[config.mk]
export PLATFORM = asap7
export DESIGN_NAME = set_key_ctrl_flat
export DESIGN_NICKNAME = d
export VERILOG_FILES = /design/src/rtl/set_key_ctrl_if.sv /design/src/rtl/set_key_ctrl.sv /design/src/flat_wrapper.sv
export SDC_FILE = /design/constraint.sdc
export NUM_CORES = 1
export LEC_CHECK = 0
export BUFFER_PORTS_ARGS = -buffer_cell BUFx4_ASAP7_75t_R
export CORE_MARGIN = 1.5
export CORE_UTILIZATION = 50
export CORNER = WC
export DETAILED_ROUTE_END_ITERATION = 10
export HOLD_SLACK_MARGIN = 5.0
export MAX_ROUTING_LAYER = M5
export PLACE_DENSITY_LB_ADDON = 0.25
export REMOVE_ABC_BUFFERS = 1
export SETUP_SLACK_MARGIN = 15.0
export SLEW_MARGIN = 10
export SYNTH_ARGS = -nofsm -noshare
export SYNTH_HDL_FRONTEND = slang
export SYNTH_SLANG_ARGS = --single-unit
[constraint.sdc]
# times in ps, capacitances in fF
create_clock -name CP -period 490 [get_ports CP]
set_input_delay 98 -clock CP [delete_from_list [all_inputs] [get_ports CP]]
set_output_delay 98 -clock CP [all_outputs]
set_load 5 [all_outputs]
[src/rtl/set_key_ctrl_if.sv]
// Key inputs and adjustment/status outputs of the time-setting controller.
// The master side drives the raw push-buttons and the slave side (the controller) drives the results.
interface set_key_ctrl_if;
    logic       KEY_MODE;
    logic       KEY_UP;
    logic       KEY_DOWN;
    logic       H_UP;
    logic       H_DOWN;
    logic       M_UP;
    logic       M_DOWN;
    logic       S_UP;
    logic       S_DOWN;
    logic       SET_EN;
    logic [1:0] FIELD;

    modport master (
        output KEY_MODE, KEY_UP, KEY_DOWN,
        input  H_UP, H_DOWN, M_UP, M_DOWN, S_UP, S_DOWN, SET_EN, FIELD
    );

    modport slave (
        input  KEY_MODE, KEY_UP, KEY_DOWN,
        output H_UP, H_DOWN, M_UP, M_DOWN, S_UP, S_DOWN, SET_EN, FIELD
    );
endinterface

[src/rtl/set_key_ctrl.sv]
// Clock time-setting controller: synchronizes and debounces three push-buttons, steps a
// RUN/SET_H/SET_M/SET_S mode FSM with inactivity timeout, and drives registered adjust levels.
module set_key_ctrl #(
    parameter int DEB_CNT = 20,
    parameter int TIMEOUT = 10000
) (
    input  logic             CP,
    input  logic             CR,
    set_key_ctrl_if.slave    bus,
    output logic [1:0]       o_dbg_state
);
    localparam int DW = (DEB_CNT > 1) ? $clog2(DEB_CNT) : 1;
    localparam int TW = (TIMEOUT > 1) ? $clog2(TIMEOUT) : 1;

    typedef enum logic [1:0] {
        RUN   = 2'b00,
        SET_H = 2'b01,
        SET_M = 2'b10,
        SET_S = 2'b11
    } state_t;

    // Key bit order everywhere: [0] MODE, [1] UP, [2] DOWN.
    logic [2:0]    w_raw;
    logic [2:0]    r_sync1;
    logic [2:0]    r_sync2;
    logic [2:0]    r_deb;
    logic [DW-1:0] r_deb_cnt [3];

    state_t        r_state;
    state_t        w_next;
    logic [TW-1:0] r_to_cnt;
    logic [TW-1:0] w_to_nxt;
    logic          r_mode_d;
    logic          r_lock;
    logic          w_lock_nxt;
    logic          w_mode_press;
    logic          w_inc;
    logic          w_dec;
    logic [5:0]    w_adj_nxt;
    logic [5:0]    r_adj;
    logic          r_set_en;
    logic [1:0]    r_field;

    assign w_raw = {bus.KEY_DOWN, bus.KEY_UP, bus.KEY_MODE};

    always_ff @(posedge CP or negedge CR) begin
        if (!CR) begin
            r_sync1 <= '0;
            r_sync2 <= '0;
            r_deb   <= '0;
            for (int k = 0; k < 3; k++) begin
                r_deb_cnt[k] <= '0;
            end
        end else begin
            r_sync1 <= w_raw;
            r_sync2 <= r_sync1;
            for (int k = 0; k < 3; k++) begin
                if (r_sync2[k] == r_deb[k]) begin
                    r_deb_cnt[k] <= '0;
                end else if (r_deb_cnt[k] == DW'(DEB_CNT - 1)) begin
                    r_deb[k]     <= ~r_deb[k];
                    r_deb_cnt[k] <= '0;
                end else begin
                    r_deb_cnt[k] <= r_deb_cnt[k] + 1'b1;
                end
            end
        end
    end

    assign w_mode_press = r_deb[0] & ~r_mode_d;

    always_ff @(posedge CP or negedge CR) begin
        if (!CR) begin
            r_state  <= RUN;
            r_to_cnt <= '0;
            r_mode_d <= 1'b0;
            r_lock   <= 1'b0;
            r_adj    <= '0;
            r_set_en <= 1'b0;
            r_field  <= 2'b00;
        end else begin
            r_state  <= w_next;
            r_to_cnt <= w_to_nxt;
            r_mode_d <= r_deb[0];
            r_lock   <= w_lock_nxt;
            r_adj    <= w_adj_nxt;
            r_set_en <= (w_next != RUN);
            r_field  <= w_next;
        end
    end

    always_comb begin
        w_next    = r_state;
        w_to_nxt  = r_to_cnt;
        w_adj_nxt = '0;

        if (r_state == RUN) begin
            w_to_nxt = '0;
        end else if ((|r_deb) || w_mode_press) begin
            w_to_nxt = '0;
        end else if (r_to_cnt == TW'(TIMEOUT - 1)) begin
            w_to_nxt = '0;
            w_next   = RUN;
        end else begin
            w_to_nxt = r_to_cnt + 1'b1;
        end

        // A mode press overrides any timeout decided above; SET_S wraps back to RUN.
        if (w_mode_press) begin
            w_next = state_t'(r_state + 2'd1);
        end

        // Any state change blocks adjustment until UP and DOWN are both seen debounced low.
        w_lock_nxt = (w_next != r_state) | (r_lock & (r_deb[1] | r_deb[2]));
        w_inc      = r_deb[1] & ~r_deb[2] & ~w_lock_nxt;
        w_dec      = r_deb[2] & ~r_deb[1] & ~w_lock_nxt;

        case (w_next)
            SET_H:   w_adj_nxt = {w_inc, w_dec, 4'b0000};
            SET_M:   w_adj_nxt = {2'b00, w_inc, w_dec, 2'b00};
            SET_S:   w_adj_nxt = {4'b0000, w_inc, w_dec};
            default: w_adj_nxt = '0;
        endcase
    end

    assign bus.H_UP    = r_adj[5];
    assign bus.H_DOWN  = r_adj[4];
    assign bus.M_UP    = r_adj[3];
    assign bus.M_DOWN  = r_adj[2];
    assign bus.S_UP    = r_adj[1];
    assign bus.S_DOWN  = r_adj[0];
    assign bus.SET_EN  = r_set_en;
    assign bus.FIELD   = r_field;
    assign o_dbg_state = r_state;
endmodule

[src/flat_wrapper.sv]
// flat-port wrapper written by rule: the top's interface ports become plain ports
module set_key_ctrl_flat 
#(
    parameter int DEB_CNT = 20,
    parameter int TIMEOUT = 10000
)
  (CP, CR, o_dbg_state, bus_KEY_MODE, bus_KEY_UP, bus_KEY_DOWN, bus_H_UP, bus_H_DOWN, bus_M_UP, bus_M_DOWN, bus_S_UP, bus_S_DOWN, bus_SET_EN, bus_FIELD);
  set_key_ctrl_if bus_i ();
  input  logic CP;
  input  logic CR;
  output logic [1:0] o_dbg_state;
  input wire logic [$bits(bus_i.KEY_MODE)-1:0] bus_KEY_MODE;
  input wire logic [$bits(bus_i.KEY_UP)-1:0] bus_KEY_UP;
  input wire logic [$bits(bus_i.KEY_DOWN)-1:0] bus_KEY_DOWN;
  output wire logic [$bits(bus_i.H_UP)-1:0] bus_H_UP;
  output wire logic [$bits(bus_i.H_DOWN)-1:0] bus_H_DOWN;
  output wire logic [$bits(bus_i.M_UP)-1:0] bus_M_UP;
  output wire logic [$bits(bus_i.M_DOWN)-1:0] bus_M_DOWN;
  output wire logic [$bits(bus_i.S_UP)-1:0] bus_S_UP;
  output wire logic [$bits(bus_i.S_DOWN)-1:0] bus_S_DOWN;
  output wire logic [$bits(bus_i.SET_EN)-1:0] bus_SET_EN;
  output wire logic [$bits(bus_i.FIELD)-1:0] bus_FIELD;
  assign bus_i.KEY_MODE = bus_KEY_MODE;
  assign bus_i.KEY_UP = bus_KEY_UP;
  assign bus_i.KEY_DOWN = bus_KEY_DOWN;
  assign bus_H_UP = bus_i.H_UP;
  assign bus_H_DOWN = bus_i.H_DOWN;
  assign bus_M_UP = bus_i.M_UP;
  assign bus_M_DOWN = bus_i.M_DOWN;
  assign bus_S_UP = bus_i.S_UP;
  assign bus_S_DOWN = bus_i.S_DOWN;
  assign bus_SET_EN = bus_i.SET_EN;
  assign bus_FIELD = bus_i.FIELD;
  set_key_ctrl #(.DEB_CNT(DEB_CNT), .TIMEOUT(TIMEOUT)) u_core (.CP(CP), .CR(CR), .bus(bus_i), .o_dbg_state(o_dbg_state));
endmodule
# After elaboration in Yosys (flattened, before gate mapping)
# Index checks and enable logic that the tools add are counted.
dict set report word_totals {
  register_bits 49
  input_bits 5
  out_inout_bits 11
  elab_cells 67
}
dict set report op_classes {
  add_sub_neg 5
  n_eq_ne 11
  muxes 14
  bitwise_logic 16
  n_reduce_logical 7
}
# op n
set ops {}
lappend ops {{$mux W14} 3}
lappend ops {{$mux W5} 6}
lappend ops {{$pmux W6 S3} 1}
lappend ops {{$add A5 B1 Y5 const B} 3}
lappend ops {{$eq A5 B5 Y1 const B} 3}
lappend ops {{$add A14 B1 Y14 const B} 1}
lappend ops {{$eq A14 B14 Y1 const B} 1}
lappend ops {{$mux W2} 4}
lappend ops {{$not A1 Y1} 8}
lappend ops {{$and A1 B1 Y1} 6}
lappend ops {{$reduce_and A2 Y1} 3}
lappend ops {{$eq A2 B2 Y1 const B} 2}
lappend ops {{$eq A1 B1 Y1} 3}
lappend ops {{$reduce_or A3 Y1} 1}
lappend ops {{$add A2 B1 Y2 const B} 1}
lappend ops {{$eq A2 B1 Y1 const B} 1}
lappend ops {{$logic_not A2 Y1} 1}
lappend ops {{$ne A2 B2 Y1} 1}
lappend ops {{$or A1 B1 Y1} 2}
lappend ops {{$reduce_bool A2 Y1} 1}
lappend ops {{$logic_or A1 B1 Y1} 1}

# Longest topological paths before layout
# Gate-level depths: netlist (run 1).
dict set report depth {
  word_depth 11
  mapped_depth 6
  mapped_depth_nobuf 4
}

# Worst setup path before layout (run 1)
# Ideal clock, no wire load.
dict set report synth_path {
  path_kind {reg2reg}
  start {reg u_core.r_to_cnt[0]}
  end {reg u_core.r_to_cnt[7]}
  setup_time_ps 35.2
  arrival_time_ps 358.0
  required_time_ps 454.8
  slack_ps 96.8
  stages_incl_launch_ff 6
  n_path_buf 1
  synth_period_minus_slack_ps 393.2
  path_cell_list {DFFASRHQNx1 > OR4x2 > BUFx6f > OR4x1 > NAND2x1 > AND3x2}
}
dict set report synth_between {
  elab_chain_cells 4
  elab_cells_between_ends 5
  classes_between {1 x add/sub; 1 x eq/ne; 3 x mux}
}
# item line
set synth_lines {}
lappend synth_lines {{start, declared} set_key_ctrl.sv:31} ;# logic [TW-1:0] r_to_cnt;
lappend synth_lines {{start signal, assigned} set_key_ctrl.sv:83} ;# r_to_cnt <= w_to_nxt;
lappend synth_lines {{$add A14 B1 Y14 or $eq A14 B14 Y1 (tied branches)} {set_key_ctrl.sv:105, set_key_ctrl.sv:101}}
lappend synth_lines {{$mux W14 *} set_key_ctrl.sv:101} ;# end else if (r_to_cnt == TW'(TIMEOUT - 1)) begin
lappend synth_lines {{$mux W14 *} set_key_ctrl.sv:99} ;# end else if ((|r_deb) || w_mode_press) begin
lappend synth_lines {{$mux W14 *} set_key_ctrl.sv:97} ;# if (r_state == RUN) begin
lappend synth_lines {{via u_core.w_to_nxt[7]} set_key_ctrl.sv:32} ;# logic [TW-1:0] w_to_nxt;
# The timed path passes the listed nets; every way through them passes the cells marked *.
# A chain may end at the register's enable or synchronous reset.

==> results of run 1 <==
==> cell type report <==
class                   count  area (um2)
fillers                   352        27.3
flip-flops and latches     49        18.6
multi-input cells         134        13.8
tie cells                  49        2.14
repair buffers             18        1.75
well taps                  60        1.75
inverters                  30        1.33
clock buffers               6       0.539
clock inverters             2       0.160
==> cell families after synthesis <==
kind of cell           share of synthesized area (%)
buffers and inverters                           6.63
other                                          0.126
flip-flops                                      53.4
XOR/XNOR                                        6.00
AO/OA/AOI/OAI                                   9.10
AND/OR/NAND/NOR                                 24.7
==> worst max-delay path, delay by kind of cell (launching register included) <==
family / cells / cell delay [ps]
buffers and inverters: 2 / 119
DFF: 1 / 135
==> state kept, by name, indices dropped and copies added (netlist names) <==
name / cells
u_core.r_sync1: 3
u_core.r_to_cnt: 14
u_core.o_dbg_state: 2
u_core.r_mode_d: 1
u_core.r_adj: 6
u_core.r_sync2: 3
u_core.r_deb: 3
u_core.r_lock: 1
u_core.r_deb_cnt: 15
u_core.bus.SET_EN: 1
==> where the power goes <==
part           internal (W)  switching [W]
registers         0.0000570     0.00000197
clock network     0.0000153      0.0000289
logic            0.00000435     0.00000602
total             0.0000766      0.0000369
==> through the flow <==
step	hold WS (ps)	total power, W
after CTS	8.85	0.000115
after floorplan	67.2	0.0000683
after global placement	67.6	0.0000713
after detailed placement	68.9	0.0000714
final	14.8	0.000114
after global routing	6.64	0.000119
==> placed cells by master, fill, tap and decap left out <==
cell,instances
OR3x1,10
AND3x2,2
OAI21x1,4
INVx4,1
OR2x2,1
AO21x1,5
NOR2x1,5
OR5x2,1
NAND2x1,17
OA211x2,2
OR4x1,5
OR5x1,4
AO22x1,2
NAND3x1,3
TIEHIx1,49
INVx1,29
OR4x2,2
DFFASRHQNx1,49
BUFx8,1
INVx2,1
XOR2x2,8
XNOR2x2,5
OR2x4,1
BUFx2,8
AND2x2,15
AND4x1,4
BUFx4,15
OA21x2,15
AND3x1,21
AOI21x1,2
INVx3,1
==> cells in the mapped netlist <==
master | number | area, um2
XOR2x2 | 8 | 1.28
OA211x2 | 2 | 0.233
INVx1 | 29 | 1.27
BUFx3 | 2 | 0.175
OR4x1 | 5 | 0.510
BUFx6f | 4 | 0.583
OR5x2 | 1 | 0.131
DFFASRHQNx1 | 49 | 18.6
NOR2x1 | 5 | 0.437
OAI21x1 | 4 | 0.467
OR2x4 | 1 | 0.117
AND2x2 | 15 | 1.31
OA21x2 | 15 | 1.53
OR3x1 | 10 | 0.875
TIEHIx1 | 1 | 0.0437
BUFx2 | 3 | 0.219
OR2x2 | 1 | 0.0875
OR5x1 | 4 | 0.467
INVx2 | 1 | 0.0583
AOI21x1 | 2 | 0.233
NAND3x1 | 3 | 0.481
AND3x2 | 2 | 0.204
XNOR2x2 | 5 | 0.802
OR4x2 | 2 | 0.233
AND4x1 | 4 | 0.408
NAND2x1 | 17 | 1.49
AND3x1 | 21 | 1.84
AO22x1 | 2 | 0.262
AO21x1 | 5 | 0.437
==> path summary, 6_finish.rpt <==
kind | start | endpoint | slack (ps)
min | bus_KEY_UP | u_core.r_sync1[1]$_DFF_PN0_ | 15
min in group asynchronous | CR | u_core.r_to_cnt[5]$_DFF_PN0_ | 36
max in group asynchronous | CR | u_core.r_adj[2]$_DFF_PN0_ | 402
min reg2reg | u_core.r_sync1[2]$_DFF_PN0_ | u_core.r_sync2[2]$_DFF_PN0_ | 57
max reg2reg | u_core.r_to_cnt[0]$_DFF_PN0_ | u_core.r_to_cnt[13]$_DFF_PN0_ | 74
max | u_core.o_dbg_state[0]$_DFF_PN0_ | bus_FIELD[0] | 53
==> layer usage <==
metal	track usage [%]	wire length [um]	up-vias
M7	-	0	-
M1	-	-	814
M3	9.68	237	82
M5	1.65	9	0
M2	11.4	192	1163
M6	-	0	0
M4	1.21	35	8
==> timing repair <==
item	4_1_cts	5_1_grt
hold buffers	0	2
endpoints found under the setup margin	0	2
hold endpoints to repair	0	2
setup buffers	0	1
==> results, run 1 <==
- The flow ran to the end, and the final reports show no timing, DRC or antenna violations.
- The H-tree depth reported by CTS is 2.
- Global routing used 6.37% of the available tracks.
- The first TritonRoute pass finished after 2 iterations.
- The buffer cell driving the clock tree root is BUFx2.
- Once placement completed, the tool counted placed cells totaling approximately 340.
- The number of cells on the worst hold path is 1.
- The post-CTS clock slew at the launch and capture registers of the worst setup and hold paths is 66 ps.
- The number of clock buffers added by TritonCTS is 5.
- The leakage component of the power is 412 nW.
- The number of warnings issued by yosys is 1.
- Of the cells placed in the final design, the portion with a size suffix greater than 1 is 27.4%.
- The signal on the critical path passes through INVx1, BUFx4.
- The endpoint required time on the critical path is 392 ps.
- Once the floorplan was initialized, standard cells occupied approximately 52% of the core.
- The synthesized area per cell is 0.156 um2.
- The floorplan step defined a die boundary enclosing 129 um2.
- The floorplan core area is 67.4 um2.
- After detailed routing, the total wire length is between 400 and 500 um.
- The final critical-path setup slack is 53.1 ps.
- The clock passes through at most 2 buffers.
- Along the worst path, the maximum fanout reaches 6.
- For the worst setup path, the data arrival time is 339 ps.
- VDD sags by at most 0.879 mV.
- The cell count after synthesis is 223.
- The repair_antennas step left the layout with diodes totalling 0.
- Compared with the post-synthesis result, the final layout area differs by 15.3%.
- Using the TritonRoute via totals, the vias-per-cell ratio works out to 5.94.
- For this design the ratio of total power to cell area is ~2800 nW/um2.
- The number of slew-limit violations in the final report came to 0.
- The worst path needs between 400 and 500 ps of the cycle, external delays included.
- The clock arrives with 10.5 ps of skew.
- Setup repair after global routing left no endpoint under its margin.
- The detailed router finished its first iteration with about 110 violations.
- The top achievable clock speed is 2.29 GHz.
- The wire length of the first global-routing pass is between 800 and 900 um.
- The launching element type of the critical path is a register.
- After detailed routing, the average wire length per cell comes to ~1.4 um.
- The final setup violation count is 0.
- In this design, the stage delay of the slowest critical-path cell is 135 ps.
- Pin placement for this block handled 16 I/O pins.
- The number of cells traversed by the worst register-to-register path is 4.
- The global route total overflow is 0.
- The placed wire-length estimate is 351 um.
- The TritonCTS sink count is just under 50.
- The routability congestion estimate from global placement is about 0.6.
- The number of global-route vias before repair is 1,944.
- The kind of capture point of the worst setup path is a primary output.
- The DRC violation count after routing is 0.
- After routing the design area is 40.1 um2.
- Entering global routing, the biggest net connects 50 pins.
- After layout, the worst path uses between 80% and 90% of the clock period.
- The worst relative slew slack is 45.9%.
- Measured along the x axis, the die boundary spans roughly 11 um.
- For this run, the number of standard cells in the final layout without fillers is 348.
- The critical path class is register to primary output.
- The final layout contains 292 nets.
- The synthesis-stage register bit count is 49.
- In the final timing run, aggregate negative setup slack is 0 ps.
- The number of port buffers is 15.
- The min-delay analysis places its worst path in the category input pin to register.
- The worst-skew pair later-pin latency is 85 ps.
- Cells fill 59.5% of the core in the end.
- TritonCTS built the clock tree.
- The portion of the post-synthesis area used by sequential elements is 53.4%.
- Summing all placed instances gives a cell area of approximately 39 um2.
- After synthesis the cells add up to about 35 um2.
- The cell with the largest stage delay on the worst path is DFFASRHQNx1.
- The number of placement rows is 30.
- The worst setup slack after placement is 77.5 ps.
- The chip height is 11.3 um.
- At the pin with the least slew margin, the transition time is around 170 ps.
- The routed layout has between 2,000 and 2,500 vias.
- The max capacitance violation total is 0.
- After synthesis, the netlist uses 29 different library cells.
- The number of gates resized after CTS was 0.
- The remaining antenna violation count is 0.
- The number of hold violations in the final report is 0.
(Power assumes the default switching activity.)
==> run 2, diff against run 1 <==
Settings changed: CORE_ASPECT_RATIO set to 0.6, SKIP_LAST_GASP set to 1.
Clock period 490 ps to 360 ps, I/O delays scaled along.
==> results, run 2 (same netlist as run 1, synthesis figures left out) <==
- The type of the worst min-delay path is input pin to async pin.
- The area taken by multi-input logic gates is 14.2 um2 (+2.3%).
- The longest individual stage delay on the worst path came to 108 ps (-26 ps).
- The number of port buffers came to 15 (unchanged).
- The number of hold violations in the final report came to 0 (unchanged).
- TritonCTS built the clock tree.
- The total clock buffers created by CTS is 5 (unchanged).
- The leakage component of the power is 506 nW (+23%).
- The transition time of the tightest slew-check pin came to 178 ps (+4.62 ps).
- Setup repair after global routing could not meet its margin everywhere.
- The critical path data arrival time is 420 ps (+81 ps).
- The I/O pin count was 16 (unchanged).
- The flip-flop count of the largest register after layout came to 15 (unchanged).
- The growth of design area from synthesis to finish is 25.6%.
- The final routed wirelength across all metal layers is 567 um (+20%).
- The placed wire-length estimate came to 398 um (+14%).
- The final non-filler cell total came to 381 (+9.5%).
- The maximum number of pins on one net before global-route repair is 50 (unchanged).
- The time the final worst path needs with I/O delays and setup is 363 ps.
- The wire length of the first global-routing pass came to 939 um (+15%).
- The global-route total usage across every layer is 7.07% (+0.70 points).
- The largest registers in the layout are u_core.r_deb_cnt (15), u_core.r_to_cnt (14), u_core.r_adj (6).
- The max capacitance violation total is 0 (unchanged).
- The worst setup path is of the register to register kind.
- The worst setup slack after placement is -9.49 ps (-87.0 ps).
- The count of placed standard cells including taps is 349 (+3.6%).
- The global route total overflow came to 0 (unchanged).
- The post-CTS clock slew at the launch and capture registers of the worst setup and hold paths is 41 ps (-25 ps).
- The M3 wire length is 273 um (+15%).
- On the critical path, the stage with the largest delay is an instance of DFFASRHQNx1.
- The routability congestion estimate from global placement was 0.545 (-9.3%).
- The number of placement rows is 23 (-23%).
- The number of iterations in the first detailed-routing pass is 3 (+1).
- The routed length on M4 is 47 um (+34%).
- Clock tree synthesis selected as its root buffer the cell BUFx4.
- The combined flip-flop and latch cell area is 18.6 um2 (unchanged).
- The kind of capture point of the worst setup path is a register.
- The remaining antenna violation count is 0 (unchanged).
- The worst relative slew slack is 44.5% (-1.4 points).
- The number of global-route vias before repair is 2,053 (+5.6%).
- The endpoint required time on the critical path is 416 ps (+24 ps).
- The total power consumption of the routed design is 0.000164 W (+44%).
- The vias after detailed routing is 2,307 (+12%).
- The number of slew-limit violations in the final report is 0 (unchanged).
- In the layout the commonest cells are DFFASRHQNx1, TIEHIx1, BUFx2.
- The count of filler cells inserted in the layout is 346 (-1.7%).
- The final setup violation count is 3 (+3).
- The effective utilization at floorplan is 52.1% (+0.48 points).
- The TritonCTS sink count came to 49 (unchanged).
- The ratio of total power to cell area is 3760 nW/um2 (+32%).
- The maximum buffer depth of the clock tree was 2 (unchanged).
- The floorplan die width is 13.8 um (+21%).
- The number of antenna diodes is 0 (unchanged).
- The wire length per cell was 1.49 um (+9.3%).
- The fraction of final layout cells with drive strength greater than 1 is 38.5% (+11 points).
- The final critical-path setup slack came to -3.35 ps (-56.4 ps).
- The number of cells traversed by the worst register-to-register path is 4 (unchanged).
- The chip height was 9.46 um (-17%).
- The launching element type of the critical path is a register.
- The floorplan core area is 66.7 um2 (-0.93%).
- The final standard cell utilization of the core is 65.4% (+5.9 points).
- The critical path goes through OR4x2, OR4x1, NAND2x1, AND3x2.
- The setup clock skew after layout is 5.80 ps (-4.68 ps).
- The worst supply voltage drop on vdd is 2.72 mV (+210%).
- The top achievable clock speed is approximately 2.8 GHz.
- The largest fanout on the critical path is 7 (+1).
- The final reports fail on negative setup slack.
- The DRC violation count after routing was 0 (unchanged).
- The via count normalized by instance count is 6.06 (+1.9%).
- The M2 layer wirelength in the final routing came to 241 um (+26%).
- The largest register by flop count is u_core.r_deb_cnt.
- The layout net count is 339 (+16%).
- The worst-skew pair later-pin latency was 83 ps (-2 ps).
- The run finished, with violations left.
- The H-tree depth reported by CTS is 2 (unchanged).
- The starting DRC count in detailed routing is 70 (-35%).
- The overall die area is 130 um2 (+1.3%).
- The share of the clock period used by the worst path is 101%.
run 2: power by group:
part           switching (W)  total [W]  internal [W]  leakage, nW
logic             0.00000841  0.0000149    0.00000614          398
registers         0.00000278  0.0000806     0.0000777         94.5
clock network      0.0000397  0.0000688     0.0000291         14.0
total              0.0000509   0.000164      0.000113          506
run 2: path summary, 6_finish.rpt:
path | start | endpoint | slack, ps
worst max-delay path | u_core.r_to_cnt[0]$_DFF_PN0_ | u_core.r_to_cnt[10]$_DFF_PN0_ | -3
worst min-delay path | CR | u_core.r_deb_cnt[10]$_DFF_PN0_ | 12
worst max register to register | u_core.r_to_cnt[0]$_DFF_PN0_ | u_core.r_to_cnt[10]$_DFF_PN0_ | -3
worst min register to register | u_core.r_sync1[1]$_DFF_PN0_ | u_core.r_sync2[1]$_DFF_PN0_ | 67
max in group asynchronous | CR | u_core.o_dbg_state[0]$_DFF_PN0_ | 291
min in group CP | bus_KEY_DOWN | u_core.r_sync1[2]$_DFF_PN0_ | 20
run 2: critical path, delay by kind of cell (launching register included):
family	cells	cell delay (ps)
AND/OR/NAND/NOR	4	227
flip-flops	1	108
run 2: repair_timing:
action / CTS / global route
endpoints found under the hold margin: 3 / 0
gates cloned: 2 / 0
gates resized for setup: 10 / 2
setup buffers: 12 / 8
pin swaps: 14 / 9
hold buffers: 3 / 0
setup endpoints to repair: 22 / 23
run 2: area by class of cell:
type	instances	share of cell area, %
Clock buffer	6	1.57
Clock inverter	2	0.367
Inverter	30	3.11
Multi-Input combinational cell	136	32.4
Sequential cell	49	42.5
Tap cell	46	3.07
Tie cell	49	4.91
Timing Repair Buffer	63	12.0
run 2: metal layers:
layer  GRT usage, %  share of wire (%)  vias to the layer above
M7                -                  0                        -
M6                -                  0                        0
M5            0.773               0.71                        0
M4             1.76                8.3                       11
M3             10.5                 48                      103
M2             13.3                 43                     1280
M1                -                  -                      913
run 2: stage by stage:
| step | hold slack, ps | setup TNS [ps] | area (um2) |
|---|---|---|---|
| 6_report | 12.3 | -7.26 | 43.7 |
| 5_1_grt | 12.6 | -47.0 | 43.7 |
| 4_1_cts | 17.4 | -3.94 | 43.0 |
| 3_5_place_dp | 67.6 | -46.7 | 40.7 |
| 3_3_place_gp | 67.2 | -8.60 | 40.7 |
| 2_1_floorplan | 43.8 | -206 | 35.9 |
==> run 3, diff against run 2 <==
Settings changed: ABC_AREA set to 1, TNS_END_PERCENT set to 100.
==> results, run 3 <==
- The portion of the post-synthesis area used by sequential elements is 50.9% (-2.6 points).
- By count the netlist is led by DFFASRHQNx1, INVx1, NOR2x1, NAND2x1, AND2x2.
- The synthesis-stage register bit count was 49 (unchanged).
- The signal on the critical path passes through NOR2x2, NAND2x2, NOR2x2, AO21x2, INVx3, AND3x4.
- The DRC violation count after routing is 0 (unchanged).
- The kind of cell with the highest combined delay along the critical path is simple AND/OR/NAND/NOR gates.
- The transition time of the tightest slew-check pin is 192 ps (+14.2 ps).
- In the synthesized netlist the dominant register cell turns out to be DFFASRHQNx1.
- The number of port buffers is 15 (unchanged).
- The time the final worst path needs with I/O delays and setup is 364 ps (+0.618 ps).
- Ranked by total cell area, the synthesized netlist is headed by DFFASRHQNx1, NOR2x1, NAND2x1.
- The worst relative slew slack is 40.0% (-4.4 points).
- The netlist area before placement is 36.5 um2 (+5.1%).
- The worst supply voltage drop on vdd is 1.84 mV (-33%).
- The type of the worst min-delay path is input pin to async pin.
- The largest registers in the layout are u_core.r_deb_cnt (15), u_core.r_to_cnt (14), u_core.r_adj (6).
- The ratio of total power to cell area was 3510 nW/um2 (-6.7%).
- The number of slew-limit violations in the final report is 0 (unchanged).
- The chip height is 9.62 um (+1.7%).
- The remaining antenna violation count came to 0 (unchanged).
- The share of the clock period used by the worst path is 101% (+0.17 points).
- The cell type with the highest occurrence count on the critical path is NOR2x2.
- The final routed wirelength across all metal layers came to 550 um (-3.0%).
- The global-route total usage across every layer is 7.03% (-0.036 points).
- The final critical-path setup slack is -3.97 ps (-0.618 ps).
- The floorplan die width is 14.0 um (+2.0%).
- The routability congestion estimate from global placement was 0.568 (+4.2%).
- The maximum buffer depth of the clock tree is 2 (unchanged).
- The placed wire-length estimate is 418 um (+4.8%).
- The final non-filler cell total is 399 (+4.7%).
- The starting DRC count in detailed routing is 41 (-41%).
- The summed negative setup slack over all endpoints came to -17.1 ps (-9.80 ps).
- The max capacitance violation total is 0 (unchanged).
- The cell type with the highest aggregate area in the netlist is DFFASRHQNx1.
- The number of global-route vias before repair is 2,086 (+1.6%).
- Setup repair after global routing could not meet its margin everywhere.
- The leakage component of the power is 528 nW (+4.4%).
- The number of warnings issued by yosys came to 1 (unchanged).
- The top achievable clock speed is 2.75 GHz (-0.17%).
- The critical path data arrival time is 419 ps (about the same).
- STA classifies the critical path endpoint as a register.
- The vias after detailed routing came to 2,274 (-1.4%).
- The largest register by flop count is u_core.r_deb_cnt.
- The global route total overflow was 0 (unchanged).
- The effective utilization at floorplan came to 51.2% (-0.92 points).
- The number of iterations in the first detailed-routing pass came to 3 (unchanged).
- The flow ran to the end, but the final reports show violations.
- The worst slack on hold paths was 13.6 ps (+1.28 ps).
- The area growth from synthesis to layout is 25.0%.
- The final reports fail on negative setup slack.
- The count of placed standard cells including taps is 373 (+6.9%).
- The library cell with the highest instance count after synthesis is DFFASRHQNx1.
- The number of antenna diodes is 0 (unchanged).
- The I/O pin count is 16 (unchanged).
- TritonCTS built the clock tree.
- The TritonCTS sink count is 49 (unchanged).
- The total clock buffers created by CTS was 5 (unchanged).
- The floorplan core area is 71.4 um2 (+7.0%).
- The fraction of final layout cells with drive strength greater than 1 was 32.8% (-5.7 points).
- The buffer cell driving the clock tree root is BUFx4.
- The unique cell type count in the Yosys netlist is 31 (+6.9%).
- The synthesized area per cell came to 0.151 um2 (-3.2%).
- The H-tree depth reported by CTS is 2 (unchanged).
- The top cell type's share of synthesized area is 50.9% (-2.6 points).
- The longest individual stage delay on the worst path is 108 ps (about the same).
- The share of flip-flops with an asynchronous set or reset is 100% (unchanged).
- The layout net count is 355 (+4.7%).
- The count of buffering cells on the critical path with inverters included is 1 (+1).
- The cell with the largest stage delay on the worst path is DFFASRHQNx1.
- The cell count after synthesis is 242 (+8.5%).
- The top cell types in the final layout, fill and taps aside, are DFFASRHQNx1, TIEHIx1, INVx1.
- The post-CTS clock slew at the launch and capture registers of the worst setup and hold paths is 39 ps (-2 ps).
- The final standard cell utilization of the core is 64.0% (-1.5 points).
- The number of placement rows was 24 (+4.3%).
- The wire length of the first global-routing pass came to 948 um (+0.96%).
- The wire length per cell is 1.38 um (-7.4%).
- By startpoint and endpoint, the worst setup path is classified as register to register.
- The via count normalized by instance count is 5.70 (-5.9%).
- The setup clock skew after layout is 4.97 ps (-0.829 ps).
- The flip-flop count of the largest register after layout was 15 (unchanged).
- The largest fanout on the critical path is 5 (-2).
- The worst-skew pair later-pin latency came to 83 ps (about the same).
- The launching element type of the critical path is a register.
- The number of hold violations in the final report is 0 (unchanged).
- The endpoint required time on the critical path came to 415 ps (about the same).
- The final setup violation count was 9 (+6).
- The overall die area is 135 um2 (+3.7%).
- The maximum number of pins on one net before global-route repair came to 50 (unchanged).
- The area after detailed placement came to 43.0 um2 (+5.5%).
- The count of filler cells inserted in the layout is 371 (+7.2%).
- The summed area of non-filler cells in the final layout was 45.7 um2 (+4.5%).
run 3: worst paths after layout:
path | cells past startpoint | slack (ps) | end | startpoint
min in group CP | 2 | 21 | u_core.r_sync1[1]$_DFF_PN0_ | bus_KEY_UP
worst min register to register | 1 | 64 | u_core.r_sync2[2]$_DFF_PN0_ | u_core.r_sync1[2]$_DFF_PN0_
worst max register to register | 6 | -4 | u_core.r_to_cnt[2]$_DFF_PN0_ | u_core.r_to_cnt[0]$_DFF_PN0_
worst min-delay path | 1 | 14 | u_core.r_to_cnt[5]$_DFF_PN0_ | CR
max in group asynchronous | 1 | 286 | u_core.r_to_cnt[3]$_DFF_PN0_ | CR
worst max-delay path | 6 | -4 | u_core.r_to_cnt[2]$_DFF_PN0_ | u_core.r_to_cnt[0]$_DFF_PN0_
run 3: final cells by class:
class | count | area [um2] | share of cell area (%)
Tie cell | 49 | 2.14 | 4.69
Timing Repair inverter | 1 | 0.0729 | 0.160
Tap cell | 48 | 1.40 | 3.07
Multi-Input combinational cell | 142 | 15.6 | 34.1
Clock inverter | 1 | 0.0729 | 0.160
Sequential cell | 49 | 18.6 | 40.7
Inverter | 46 | 2.22 | 4.85
Timing Repair Buffer | 56 | 4.86 | 10.6
Clock buffer | 7 | 0.758 | 1.66
run 3: timing repair:
action,CTS,global route
setup buffers,11,3
cloned,1,0
hold buffers,3,0
resized for setup,19,7
endpoints found under the hold margin,3,0
setup endpoints to repair,24,26
pin swaps,10,8
run 3: power by group:
part | leakage [nW] | internal (W) | switching (W) | total, W
Combinational | 420 | 0.00000394 | 0.00000801 | 0.0000124
Sequential | 94.7 | 0.0000773 | 0.00000199 | 0.0000794
Clock | 13.6 | 0.0000300 | 0.0000385 | 0.0000685
run 3: logic make-up (layout without fill, tap and decap cells):
logic type      after synthesis  after routing  synth area share [%]
other cells                   1             49                 0.120
compound gates               21             21                  5.95
buf+inv                      50            111                  6.79
flops                        49             49                  50.9
simple gates                114            114                  33.2
xor+xnor                      7              7                  3.07
run 3: per-stage QoR:
| stage | power [W] | setup WS, ps |
|---|---|---|
| after global routing | 0.000166 | -11.2 |
| after detailed placement | 0.0000935 | -8.07 |
| after CTS | 0.000161 | -3.62 |
| final | 0.000160 | -3.97 |
| after global placement | 0.0000933 | 1.21 |
| after floorplan | 0.0000894 | -12.7 |
run 3: per-layer routing:
layer	GRT usage [%]	routed length (um)	up-vias	part of all wire [%]
M7	-	0	-	0
M2	14.0	252	1274	46
M1	-	-	907	-
M4	1.50	43	9	7.8
M6	-	0	0	0
M3	9.43	243	84	44
M5	1.58	11	0	2.0
